[config.mk]
export PLATFORM = ihp-sg13g2
export DESIGN_NAME = vip_uart_mon
export DESIGN_NICKNAME = d
export VERILOG_FILES = /design/src/rtl/vip_uart_mon.sv
export SDC_FILE = /design/constraint.sdc
export NUM_CORES = 1
export LEC_CHECK = 0
export BUFFER_PORTS_ARGS = -buffer_cell sg13g2_buf_1
export CAP_MARGIN = 20
export CORE_ASPECT_RATIO = 1.1
export CORE_MARGIN = 24
export CORE_UTILIZATION = 41
export CTS_BUF_LIST = sg13g2_buf_8
export DETAILED_ROUTE_END_ITERATION = 8
export GPL_TIMING_DRIVEN = 0
export RECOVER_POWER = 50
export SYNTH_ARGS = -nofsm -noshare
export SYNTH_HDL_FRONTEND = slang
export SYNTH_SLANG_ARGS = --single-unit
[constraint.sdc]
create_clock -name clk_i -period 4.6 [get_ports clk_i]
set_input_delay 0.92 -clock clk_i [delete_from_list [all_inputs] [get_ports clk_i]]
set_output_delay 0.92 -clock clk_i [all_outputs]
set_load 0.005 [all_outputs]
[src/rtl/vip_uart_mon.sv]
// vip_uart_mon: multi-channel UART receive monitor.
// Each rx line is synchronized, decoded as an oversampled LSB-first 8-bit frame, and queued
// in a per-channel FIFO. The FIFOs merge round-robin into one valid/ready byte stream tagged
// with the source channel.
// Optional feature: define VIP_UART_MON_PARITY_EN for 8E1/8O1 frames (sense from OddParity);
// without it frames are 8N1 and parity_err_o is tied low.
module vip_uart_mon #(
  parameter int unsigned NumCh     = 2,
  parameter int unsigned BaudDiv   = 33,
  parameter int unsigned FifoDepth = 8,
  parameter bit          OddParity = 1'b0,
  localparam int unsigned ChW      = (NumCh > 1) ? $clog2(NumCh) : 1
) (
  input  logic                  clk_i,
  input  logic                  rst_ni,
  input  logic                  clear_i,
  input  logic [NumCh-1:0]      rx_i,
  output logic                  m_valid_o,
  input  logic                  m_ready_i,
  output logic [7:0]            m_data_o,
  output logic [ChW-1:0]        m_ch_o,
  output logic [NumCh-1:0]      frame_err_o,
  output logic [NumCh-1:0]      parity_err_o,
  output logic [NumCh-1:0]      overflow_o,
  output logic [NumCh*16-1:0]   rx_cnt_o
);

  localparam int unsigned CntW  = $clog2(BaudDiv);
  localparam int unsigned AddrW = $clog2(FifoDepth);
  localparam int unsigned PtrW  = AddrW + 1;
  localparam logic [CntW-1:0] HalfLoad = CntW'(BaudDiv / 2 - 1);
  localparam logic [CntW-1:0] BaudLoad = CntW'(BaudDiv - 1);

  typedef enum logic [2:0] {
    StIdle, StStart, StData,
`ifdef VIP_UART_MON_PARITY_EN
    StParity,
`endif
    StStop, StBreak
  } state_e;

  logic [NumCh-1:0] push, pop, empty;
  logic [7:0]       push_data [NumCh];
  logic [7:0]       head      [NumCh];

  for (genvar c = 0; c < NumCh; c++) begin : g_ch
    logic [2:0]      sync_q;  // [0],[1] synchronizer; [2] previous synchronized value
    state_e          state_q;
    logic [CntW-1:0] cnt_q;
    logic [2:0]      bit_q;
    logic [7:0]      shift_q;
    logic            ferr_q;
    logic            rx_s, tick;

    assign rx_s = sync_q[1];
    assign tick = (cnt_q == '0);

    // Two-flop synchronizer plus history flop for falling-edge detection
    always_ff @(posedge clk_i or negedge rst_ni) begin
      if (!rst_ni) sync_q <= '1;
      else         sync_q <= {sync_q[1], sync_q[0], rx_i[c]};
    end

`ifdef VIP_UART_MON_PARITY_EN
    logic perr_q;
    // Parity check at the mid-point of the parity bit; clear wins over a same-cycle error
    always_ff @(posedge clk_i or negedge rst_ni) begin
      if (!rst_ni) begin
        perr_q <= 1'b0;
      end else if (clear_i) begin
        perr_q <= 1'b0;
      end else if (state_q == StParity && tick && (((^shift_q) ^ rx_s) != OddParity)) begin
        perr_q <= 1'b1;
      end
    end
    assign parity_err_o[c] = perr_q;
`endif

    // Frame decoder: samples each bit at its centre using the baud counter
    always_ff @(posedge clk_i or negedge rst_ni) begin
      if (!rst_ni) begin
        state_q <= StIdle;
        cnt_q   <= '0;
        bit_q   <= '0;
        shift_q <= '0;
        ferr_q  <= 1'b0;
      end else begin
        if (clear_i) ferr_q <= 1'b0;
        case (state_q)
          StIdle: begin
            if (sync_q[2] && !rx_s) begin
              cnt_q   <= HalfLoad;
              state_q <= StStart;
            end
          end
          StStart: begin
            if (!tick) begin
              cnt_q <= cnt_q - 1'b1;
            end else if (rx_s) begin
              state_q <= StIdle;  // start bit did not hold: glitch
            end else begin
              cnt_q   <= BaudLoad;
              bit_q   <= '0;
              state_q <= StData;
            end
          end
          StData: begin
            if (!tick) begin
              cnt_q <= cnt_q - 1'b1;
            end else begin
              shift_q <= {rx_s, shift_q[7:1]};
              cnt_q   <= BaudLoad;
              bit_q   <= bit_q + 3'd1;
`ifdef VIP_UART_MON_PARITY_EN
              if (bit_q == 3'd7) state_q <= StParity;
`else
              if (bit_q == 3'd7) state_q <= StStop;
`endif
            end
          end
`ifdef VIP_UART_MON_PARITY_EN
          StParity: begin
            if (!tick) begin
              cnt_q <= cnt_q - 1'b1;
            end else begin
              cnt_q   <= BaudLoad;
              state_q <= StStop;
            end
          end
`endif
          StStop: begin
            if (!tick) begin
              cnt_q <= cnt_q - 1'b1;
            end else if (rx_s) begin
              state_q <= StIdle;  // leave mid-stop-bit so a back-to-back start is caught
            end else begin
              state_q <= StBreak;
              if (!clear_i) ferr_q <= 1'b1;
            end
          end
          StBreak: begin
            if (rx_s) state_q <= StIdle;
          end
          default: state_q <= StIdle;
        endcase
      end
    end

    assign push[c]      = (state_q == StStop) && tick && rx_s;
    assign push_data[c] = shift_q;

    logic [7:0]      mem_q [FifoDepth];
    logic [PtrW-1:0] wr_q, rd_q;
    logic [15:0]     acc_cnt_q;
    logic            ovf_q, full, push_ok;

    assign full     = (wr_q - rd_q) == PtrW'(FifoDepth);
    assign empty[c] = (wr_q == rd_q);
    // A pop in the same cycle frees the slot, so a full FIFO can still accept
    assign push_ok  = push[c] && !clear_i && (!full || pop[c]);
    assign head[c]  = mem_q[rd_q[AddrW-1:0]];
    assign pop[c]   = m_valid_o && m_ready_i && (m_ch_o == ChW'(c));

    // FIFO storage
    always_ff @(posedge clk_i) begin
      if (push_ok) mem_q[wr_q[AddrW-1:0]] <= push_data[c];
    end

    // FIFO pointers, accepted-byte counter and overflow flag
    always_ff @(posedge clk_i or negedge rst_ni) begin
      if (!rst_ni) begin
        wr_q      <= '0;
        rd_q      <= '0;
        acc_cnt_q <= '0;
        ovf_q     <= 1'b0;
      end else if (clear_i) begin
        wr_q      <= '0;
        rd_q      <= '0;
        acc_cnt_q <= '0;
        ovf_q     <= 1'b0;
      end else begin
        if (push_ok) begin
          wr_q      <= wr_q + 1'b1;
          acc_cnt_q <= acc_cnt_q + 16'd1;
        end
        if (pop[c]) rd_q <= rd_q + 1'b1;
        if (push[c] && full && !pop[c]) ovf_q <= 1'b1;
      end
    end

    assign frame_err_o[c]         = ferr_q;
    assign overflow_o[c]          = ovf_q;
    assign rx_cnt_o[c*16 +: 16]   = acc_cnt_q;
  end

`ifndef VIP_UART_MON_PARITY_EN
  logic unused_parity_cfg;
  assign unused_parity_cfg = OddParity;
  assign parity_err_o      = '0;
`endif

  logic [ChW-1:0] ptr_q, lock_ch_q, sel, cand;
  logic           lock_q;

  // Round-robin pick; a stalled beat keeps its channel until it is accepted
  always_comb begin
    sel  = ptr_q;
    cand = '0;
    if (lock_q) begin
      sel = lock_ch_q;
    end else begin
      for (int i = int'(NumCh) - 1; i >= 0; i--) begin
        cand = ChW'((int'(ptr_q) + i) % int'(NumCh));
        if (!empty[cand]) sel = cand;
      end
    end
  end

  assign m_valid_o = !empty[sel];
  assign m_data_o  = m_valid_o ? head[sel] : 8'h00;
  assign m_ch_o    = m_valid_o ? sel : '0;

  // Grant pointer and stall lock
  always_ff @(posedge clk_i or negedge rst_ni) begin
    if (!rst_ni) begin
      ptr_q     <= '0;
      lock_q    <= 1'b0;
      lock_ch_q <= '0;
    end else begin
      lock_q    <= m_valid_o && !m_ready_i && !clear_i;
      lock_ch_q <= sel;
      if (m_valid_o && m_ready_i) begin
        ptr_q <= (int'(sel) == int'(NumCh) - 1) ? '0 : sel + 1'b1;
      end
    end
  end

endmodule

==> results_dict.tcl, run 1 <==
set metrics [dict create \
    numCtsBuffers 38 \
    ys_types 35 \
    dr_wl_metal3_um 15100 \
    hold_buffers 0 \
    initial_core_util_pct 41.5 \
    die_w_um 263 \
    root_buffer "buf_8" \
    drc_errors 0 \
    wl_um 37200 \
    clkLatencyLatePin_ps 280 \
    grt_start_max_net_pins 9 \
    setup_viol 0 \
    syn_area_per_cell_um2 20.9 \
    tap_cells 0 \
    critPathCaptureType "output pin" \
    skew_ps 9.04 \
    drv_slew 0 \
    grt_pass1_wl_um 57700 \
    multiInputGateArea_um2 8390 \
    crit_fanout 8 \
    layout-drive-gt1-share_pct 6.97 \
    drtIter0Drc 389 \
    drv_fanout 0 \
    wl_metal4_um 852 \
    syn2layout_area_growth_pct 13.0 \
    slew_headroom_pct 77.0 \
    crit_required_ps 3680 \
    synthFlopType "dfrbpq_1" \
    coreArea_um2 50400 \
    final.setup.tns_ps 0 \
    seq_area_um2 11200 \
    p_leak_nw 1790 \
    cts.sinks 229 \
    grt_pass1_vias 8276 \
    cpPeakStageDelay_ps 350 \
    hp-class "register to register" \
    fin_cells 1291 \
    vias_per_cell 6.12 \
    dp.cells 1249 \
    cts_setup_buffers 0 \
    cts-resized-gates 0 \
    grt.overflow.total 0 \
    peakVddDrop_mv 1.95 \
    clk_path_buf_depth 3 \
    crit_type "register to output pin" \
    p_per_area_nw_per_um2 185 \
    start_kind "register" \
    gp_congestion 0.466 \
    first_pass_iters 4 \
    finalCriticalPeriod_ps 3220 \
    cts_tree "built" \
    antennaDiodeCount 0 \
    cp.arrival_ps 2300 \
    grt_usage_pct 6.55 \
    fill_cells 2872 \
    syn_inst 1002 \
    die_area_um2 75000 \
    rsz0062_at_grt "false" \
    antenna_found_initial 0 \
    crit_path_frequent_cell "buf_1" \
    maxCapViolCount 0 \
    cp_top_family "buffers and inverters" \
    cp_slowest_cell "buf_1" \
    die_height_um 285 \
    vias 7900 \
    syn_area_um2 20900 \
    clk_pin_slew_ps 30 \
    wl_metal2_um 21200 \
    timing.fmax_mhz 311 \
    place_hpwl_um 27500 \
    path_cells "buf_2 > buf_2 > buf_1 > buf_1 > buf_1 > mux4_1 > mux2_1 > nand2_1 > o21ai_1 > buf_1" \
    outcome "finished clean" \
    worst_pin_slew_ps 576 \
    cts_max_level 3 \
    ys_ff_latch 229 \
    post-route-period-util_pct 70.0 \
    wl_per_cell_um 28.8 \
    pin_count 54 \
    ys_seq_area_share_pct 53.6 \
    hold_viol_final 0 \
    port_buffers 50 \
    nNetsFinal 1295 \
    critPathBufInv 6 \
    ant_nets 0 \
    rows 62 \
    yosysWarnings 1 \
]
==> cells in the mapped netlist, types with 2 or more instances <==
cell type	instances	area, um2
xor2_1	13	189
and4_1	4	58.1
nand2b_1	14	127
a21oi_1	62	562
or4_1	3	43.5
nand2_1	51	370
and3_1	2	25.4
buf_2	20	181
o21ai_1	70	635
nand4_1	31	337
buf_4	17	247
nor2b_1	21	191
buf_1	61	443
a22oi_1	2	21.7
mux2_1	164	2980
nor3_2	5	81.6
a221oi_1	5	72.6
nor4_1	5	54.4
dfrbpq_1	229	11200
nor2_1	56	406
and2_1	11	99.8
or3_1	17	216
mux4_1	32	1220
xnor2_1	5	72.6
nor3_1	15	136
nand3_1	16	145
inv_1	31	169
or2_1	11	99.8
a21o_1	5	63.5
buf_8	8	189
nand3b_1	8	102
nor4_2	5	109
==> sequential cells by signal (all words and copies together), names as in the netlist <==
name	flops
g_ch.sync_q	6
g_ch.ovf_q	2
g_ch.mem_q	128
g_ch.acc_cnt_q	32
ptr_q	1
g_ch.ferr_q	2
g_ch.shift_q	16
g_ch.cnt_q	12
lock_q	1
g_ch.wr_q	8
lock_ch_q	1
g_ch.rd_q	8
g_ch.bit_q	6
g_ch.state_q	6
==> layout make-up <==
cell class,instances,area share (%)
Sequential cell,229,47.5
Timing Repair Buffer,119,3.65
Multi-Input combinational cell,633,35.5
Buffer,107,4.50
Clock buffer,42,4.19
Inverter,31,0.714
Tie cell,130,3.99
==> cells in the final DEF, fill, tap and decap left out, drive strengths merged, types with 8 or more instances in the layout <==
cell	instances
nand4	31
dfrbpq	229
nand2	51
buf	267
a21oi	62
nand2b	14
or2	11
tiehi	128
nand3b	8
inv	31
or3	17
nor2	56
mux4	32
nor4	10
nor2b	21
and2	11
nor3	20
nand3	16
xor2	13
o21ai	70
mux2	164
==> metal layers <==
metal   share of wire (%)  track usage (%)  vias up
Metal1                  -                -     4196
Metal2                 57             17.5     3578
Metal3                 41             9.57      120
Metal4                2.3                0        6
Metal5              0.032                0        -
==> final timing paths <==
kind                                                   start                          endpoint  slack [ps]  cells past startpoint
worst max register to register  g_ch[1].cnt_q[0]$_DFFE_PN0P_  g_ch[1].acc_cnt_q[2]$_DFFE_PN0P_        2190                     12
worst max-delay path             g_ch[0].rd_q[0]$_DFFE_PN0P_                       m_data_o[3]        1380                     10
max in group asynchronous                             rst_ni       g_ch[0].sync_q[1]$_DFF_PN1_        2820                      5
worst min register to register   g_ch[0].sync_q[0]$_DFF_PN1_       g_ch[0].sync_q[1]$_DFF_PN1_         190                      0
worst min-delay path             g_ch[0].sync_q[0]$_DFF_PN1_       g_ch[0].sync_q[1]$_DFF_PN1_         190                      0
min in group asynchronous                             rst_ni    g_ch[1].shift_q[2]$_DFFE_PN0P_        1030                      2
==> where the power goes <==
| group | internal [W] | switching [W] |
|---|---|---|
| Combinational | 0.000144 | 0.000197 |
| Sequential | 0.00281 | 0.0000343 |
| Clock | 0.000673 | 0.000518 |
==> metrics by stage <==
step           hold slack, ps  worst slack (ps)  utilization (%)  instance area, um2  total power (W)
6_report                  193              1380             46.9               23600          0.00438
5_1_grt                   200              1200             46.9               23600          0.00451
4_1_cts                   195              1340             47.0               23700          0.00439
3_5_place_dp              186              1660             45.1               22700          0.00322
3_3_place_gp              185               677             44.1               22200          0.00321
2_1_floorplan             184              2440                -               21800          0.00313
==> kinds of logic (layout without fill, tap and decap cells) <==
family                 Yosys count  in the layout  share of synthesized area, %
AND/OR/NAND/NOR                275            275                          12.4
other                            2            130                        0.0694
XOR/XNOR                        18             18                          1.25
multiplexers                   196            196                          20.1
AO/OA/AOI/OAI                  144            144                          6.48
flip-flops                     229            229                          53.6
buffers and inverters          138            299                          6.09
(Power assumes the default switching activity.)
==> run 2, diff against run 1 <==
==> constraint.sdc (replaced) <==
create_clock -name clk_i -period 3.3 [get_ports clk_i]
set_input_delay 0.66 -clock clk_i [delete_from_list [all_inputs] [get_ports clk_i]]
set_output_delay 0.66 -clock clk_i [all_outputs]
set_load 0.005 [all_outputs]
==> results_dict.tcl, run 2 (synthesis gave the netlist of run 1 again) <==
set metrics [dict create \
    final.setup.tns_ps 0 \
    fin_ws_ps 362 \
    cts_max_level 3 \
    nNetsFinal 1295 \
    drtIter0Drc 387 \
    grt_start_max_net_pins 9 \
    start_kind "register" \
    p_leak_nw 1790 \
    grt_pass1_wl_um 57700 \
    die_w_um 263 \
    worst_pin_slew_ps 571 \
    coreArea_um2 50400 \
    crit_path_frequent_cell "buf_1" \
    gr-usage-metal4_pct 0 \
    grt_usage_pct 6.55 \
    r2r_slack_ps 830 \
    antenna_found_initial 0 \
    hold_viol_final 0 \
    rows 62 \
    clkLatencyLatePin_ps 280 \
    finalCriticalPeriod_ps 2940 \
    crit_required_ps 2640 \
    hold_buffers 0 \
    setup_viol 0 \
    total_power_w 0.00610 \
    r2r-start "g_ch[1].cnt_q[0]$_DFFE_PN0P_" \
    hold_ws_ps 193 \
    cp.arrival_ps 2280 \
    metal2_usage_pct 17.5 \
    initial_core_util_pct 41.5 \
    layout-drive-gt1-share_pct 6.82 \
    critical_path.startpoint "g_ch[0].rd_q[0]$_DFFE_PN0P_" \
    drv_slew 0 \
    drc_errors 0 \
    die_area_um2 75000 \
    slew_headroom_pct 77.2 \
    cts.sinks 229 \
    numCtsBuffers 38 \
    wl_um 37200 \
    dp.cells 1249 \
    timing.fmax_mhz 340 \
    syn2layout_area_growth_pct 13.0 \
    metal3_usage_pct 9.57 \
    seq_area_um2 11200 \
    cp_top_family "buffers and inverters" \
    outcome "finished clean" \
    clk_pin_slew_ps 30 \
    crit_fanout 8 \
    fin_cells 1291 \
    vias_per_cell 6.10 \
    hp-class "register to register" \
    cpPeakStageDelay_ps 350 \
    first_pass_iters 5 \
    cp_slowest_cell "buf_1" \
    antennaDiodeCount 0 \
    crit_type "register to output pin" \
    cts-resized-gates 0 \
    tap_cells 0 \
    clk_path_buf_depth 3 \
    port_buffers 50 \
    drv_fanout 0 \
    maxCapViolCount 0 \
    gp_congestion 0.466 \
    path_cells "buf_2 > buf_2 > buf_1 > buf_1 > buf_1 > mux4_1 > mux2_1 > nand2_1 > o21ai_1 > buf_1" \
    grt-busiest-layer "Metal2" \
    worstHoldStart "g_ch[0].sync_q[0]$_DFF_PN1_" \
    peakVddDrop_mv 2.81 \
    cts_setup_buffers 0 \
    pin_count 54 \
    multiInputGateArea_um2 8390 \
    vias 7879 \
    die_height_um 285 \
    grt_pass1_vias 8276 \
    place_ws_ps 617 \
    cts_tree "built" \
    critPathBufInv 6 \
    place_hpwl_um 27500 \
    post-route-period-util_pct 89.0 \
    root_buffer "buf_8" \
    ant_nets 0 \
    wl_per_cell_um 28.8 \
    largest_reg_flops 128 \
    skew_ps 9.53 \
    final_cell_mix "dfrbpq_1 (229), buf_1 (187), mux2_1 (164), tiehi (128), o21ai_1 (70)" \
    p_per_area_nw_per_um2 258 \
    fill_cells 2871 \
    rsz0062_at_grt "false" \
    final_common_cell "dfrbpq_1" \
    critPathCaptureType "output pin" \
    grt.overflow.total 0 \
]
[run 2: cell types whose count changed in the layout (fill, tap and decap cells not counted)]
cell,before,now
buf_4,13,12
buf_1,185,187
buf_2,19,17
buf_8,49,50
[run 2: final timing paths]
check | cells past startpoint | endpoint
setup / recovery | 10 | m_data_o[3]
hold / removal | 0 | g_ch[0].sync_q[1]$_DFF_PN1_
setup reg to reg | 12 | g_ch[1].acc_cnt_q[2]$_DFFE_PN0P_
hold reg to reg | 0 | g_ch[0].sync_q[1]$_DFF_PN1_
max in group asynchronous | 5 | g_ch[0].sync_q[1]$_DFF_PN1_
min in group asynchronous | 2 | g_ch[1].shift_q[2]$_DFFE_PN0P_
[run 2: power by group]
group	internal, W	total (W)	switching (W)
registers	0.00392	0.00396	0.0000480
clock network	0.000938	0.00166	0.000721
logic	0.000201	0.000475	0.000274
total	0.00506	0.00610	0.00104
[run 2: metrics by stage]
| step | utilization [%] | cell area, um2 |
|---|---|---|
| 2_1_floorplan | - | 21800 |
| 3_3_place_gp | 44.1 | 22200 |
| 3_5_place_dp | 45.1 | 22700 |
| 4_1_cts | 47.0 | 23700 |
| 5_1_grt | 46.9 | 23600 |
| 6_report | 46.9 | 23600 |
[run 2: area by class of cell]
| class | count | share of cell area, % |
|---|---|---|
| buffer | 107 | 4.53 |
| clock buffer | 42 | 4.19 |
| inverter | 31 | 0.714 |
| multi-input combinational | 633 | 35.5 |
| sequential | 229 | 47.4 |
| tie | 130 | 3.99 |
| timing repair buffer | 119 | 3.65 |
[run 2: routing by layer]
metal,wire [um],part of all wire [%]
Metal2,21500,58
Metal3,15000,40
Metal4,744,2.0
Metal5,9,0.024
==> run 3, diff against run 2 <==
--- a/config.mk
+++ b/config.mk
@@ -13,7 +13,9 @@
 export CTS_BUF_LIST = sg13g2_buf_8
 export DETAILED_ROUTE_END_ITERATION = 8
 export GPL_TIMING_DRIVEN = 0
+export MAX_ROUTING_LAYER = Metal4
 export RECOVER_POWER = 50
+export SKIP_LAST_GASP = 1
 export SYNTH_ARGS = -nofsm -noshare
 export SYNTH_HDL_FRONTEND = slang
 export SYNTH_SLANG_ARGS = --single-unit
==> results_dict.tcl, run 3 (synthesis gave the netlist of run 1 again) <==
set metrics [dict create \
    outcome "finished clean" \
    port_buffers 50 \
    die_w_um 263 \
    vias_per_cell 6.09 \
    drc_errors 0 \
    grt_start_max_net_pins 9 \
    clkLatencyLatePin_ps 280 \
    final_cell_mix "dfrbpq_1 (229), buf_1 (187), mux2_1 (164), tiehi (128), o21ai_1 (70)" \
    layout-drive-gt1-share_pct 6.82 \
    skew_ps 9.96 \
    critPathCaptureType "output pin" \
    start_kind "register" \
    rsz0062_at_grt "false" \
    crit_required_ps 2640 \
    rows 62 \
    wl_metal2_um 21400 \
    vias 7860 \
    largest_reg_flops 128 \
    slew_headroom_pct 77.2 \
    finalCriticalPeriod_ps 2920 \
    p_per_area_nw_per_um2 258 \
    cts_max_level 3 \
    numCtsBuffers 38 \
    initial_core_util_pct 41.5 \
    syn2layout_area_growth_pct 13.0 \
    post-route-period-util_pct 88.6 \
    dr_wl_metal3_um 15000 \
    grt_usage_pct 9.06 \
    final_common_cell "dfrbpq_1" \
    first_pass_iters 5 \
    place_hpwl_um 27500 \
    die_height_um 285 \
    nNetsFinal 1295 \
    drtIter0Drc 463 \
    timing.fmax_mhz 342 \
    grt_pass1_vias 8306 \
    cts-resized-gates 0 \
    crit_fanout 8 \
    setup_viol 0 \
    pin_count 54 \
    final_util_pct 46.9 \
    cts_tree "built" \
    fill_cells 2871 \
    cts.sinks 229 \
    wl_per_cell_um 28.7 \
    antenna_found_initial 0 \
    hp-class "register to register" \
    wl_um 37100 \
    clk_pin_slew_ps 30 \
    hold_viol_final 0 \
    clk_path_buf_depth 3 \
    p_leak_nw 1790 \
    final.setup.tns_ps 0 \
    cp.arrival_ps 2260 \
    crit_type "register to output pin" \
    maxCapViolCount 0 \
    worst_pin_slew_ps 573 \
    hold_ws_ps 194 \
    multiInputGateArea_um2 8390 \
    drv_fanout 0 \
    peakVddDrop_mv 2.81 \
    root_buffer "buf_8" \
    die_area_um2 75000 \
    ant_nets 0 \
    drv_slew 0 \
    seq_area_um2 11200 \
    grt.overflow.total 0 \
    grt_pass1_wl_um 57800 \
    hold_buffers 0 \
    cts_setup_buffers 0 \
    coreArea_um2 50400 \
    wl_metal4_um 728 \
    gp_congestion 0.570 \
    tap_cells 0 \
    antennaDiodeCount 0 \
]
==> run 3: cell counts in the layout (fill, tap and decap cells not counted) <==
No cell type changed its count.
==> run 3: report_power, final <==
| part | internal, W | switching (W) |
|---|---|---|
| clock | 0.000938 | 0.000720 |
| sequential | 0.00392 | 0.0000472 |
| combinational | 0.000201 | 0.000273 |
==> run 3: cell type report <==
cell class | instances | share of cell area [%]
Inverter | 31 | 0.714
Sequential cell | 229 | 47.4
Buffer | 107 | 4.53
Timing Repair Buffer | 119 | 3.65
Clock buffer | 42 | 4.19
Multi-Input combinational cell | 633 | 35.5
Tie cell | 130 | 3.99
==> run 3: routing by layer <==
metal | vias to the layer above | global-route usage [%] | part of all wire (%)
Metal1 | 4198 | - | -
Metal2 | 3544 | 17.5 | 58
Metal3 | 118 | 9.55 | 40
Metal4 | 0 | 0 | 2.0
Metal5 | - | - | 0
==> run 3: worst max-delay path, cell delays in order, from the launching register on <==
cell      delay [ps]
dfrbpq_1         170
buf_2             90
buf_2            130
buf_1            340
buf_1            260
buf_1            330
mux4_1           310
mux2_1           150
nand2_1           60
o21ai_1           50
buf_1            110
==> run 3: worst paths after layout <==
path | depth (start not counted) | slack, ps | startpoint | end
setup / recovery | 10 | 380 | g_ch[0].rd_q[0]$_DFFE_PN0P_ | m_data_o[3]
hold / removal | 0 | 190 | g_ch[0].sync_q[0]$_DFF_PN1_ | g_ch[0].sync_q[1]$_DFF_PN1_
setup reg to reg | 12 | 810 | g_ch[1].cnt_q[0]$_DFFE_PN0P_ | g_ch[1].acc_cnt_q[2]$_DFFE_PN0P_
hold reg to reg | 0 | 190 | g_ch[0].sync_q[0]$_DFF_PN1_ | g_ch[0].sync_q[1]$_DFF_PN1_
max in group asynchronous | 5 | 1790 | rst_ni | g_ch[0].sync_q[1]$_DFF_PN1_
min in group asynchronous | 2 | 770 | rst_ni | g_ch[1].shift_q[2]$_DFFE_PN0P_
==> run 3: metrics by stage <==
| step | setup slack (ps) | instance area [um2] | total power [W] | cells |
|---|---|---|---|---|
| after floorplan | 1400 | 21800 | 0.00436 | 1130 |
| after global placement | -363 | 22200 | 0.00447 | 1180 |
| after detailed placement | 617 | 22700 | 0.00449 | 1249 |
| after CTS | 301 | 23700 | 0.00613 | 1291 |
| after global routing | 158 | 23600 | 0.00629 | 1291 |
| final | 376 | 23600 | 0.00610 | 1291 |
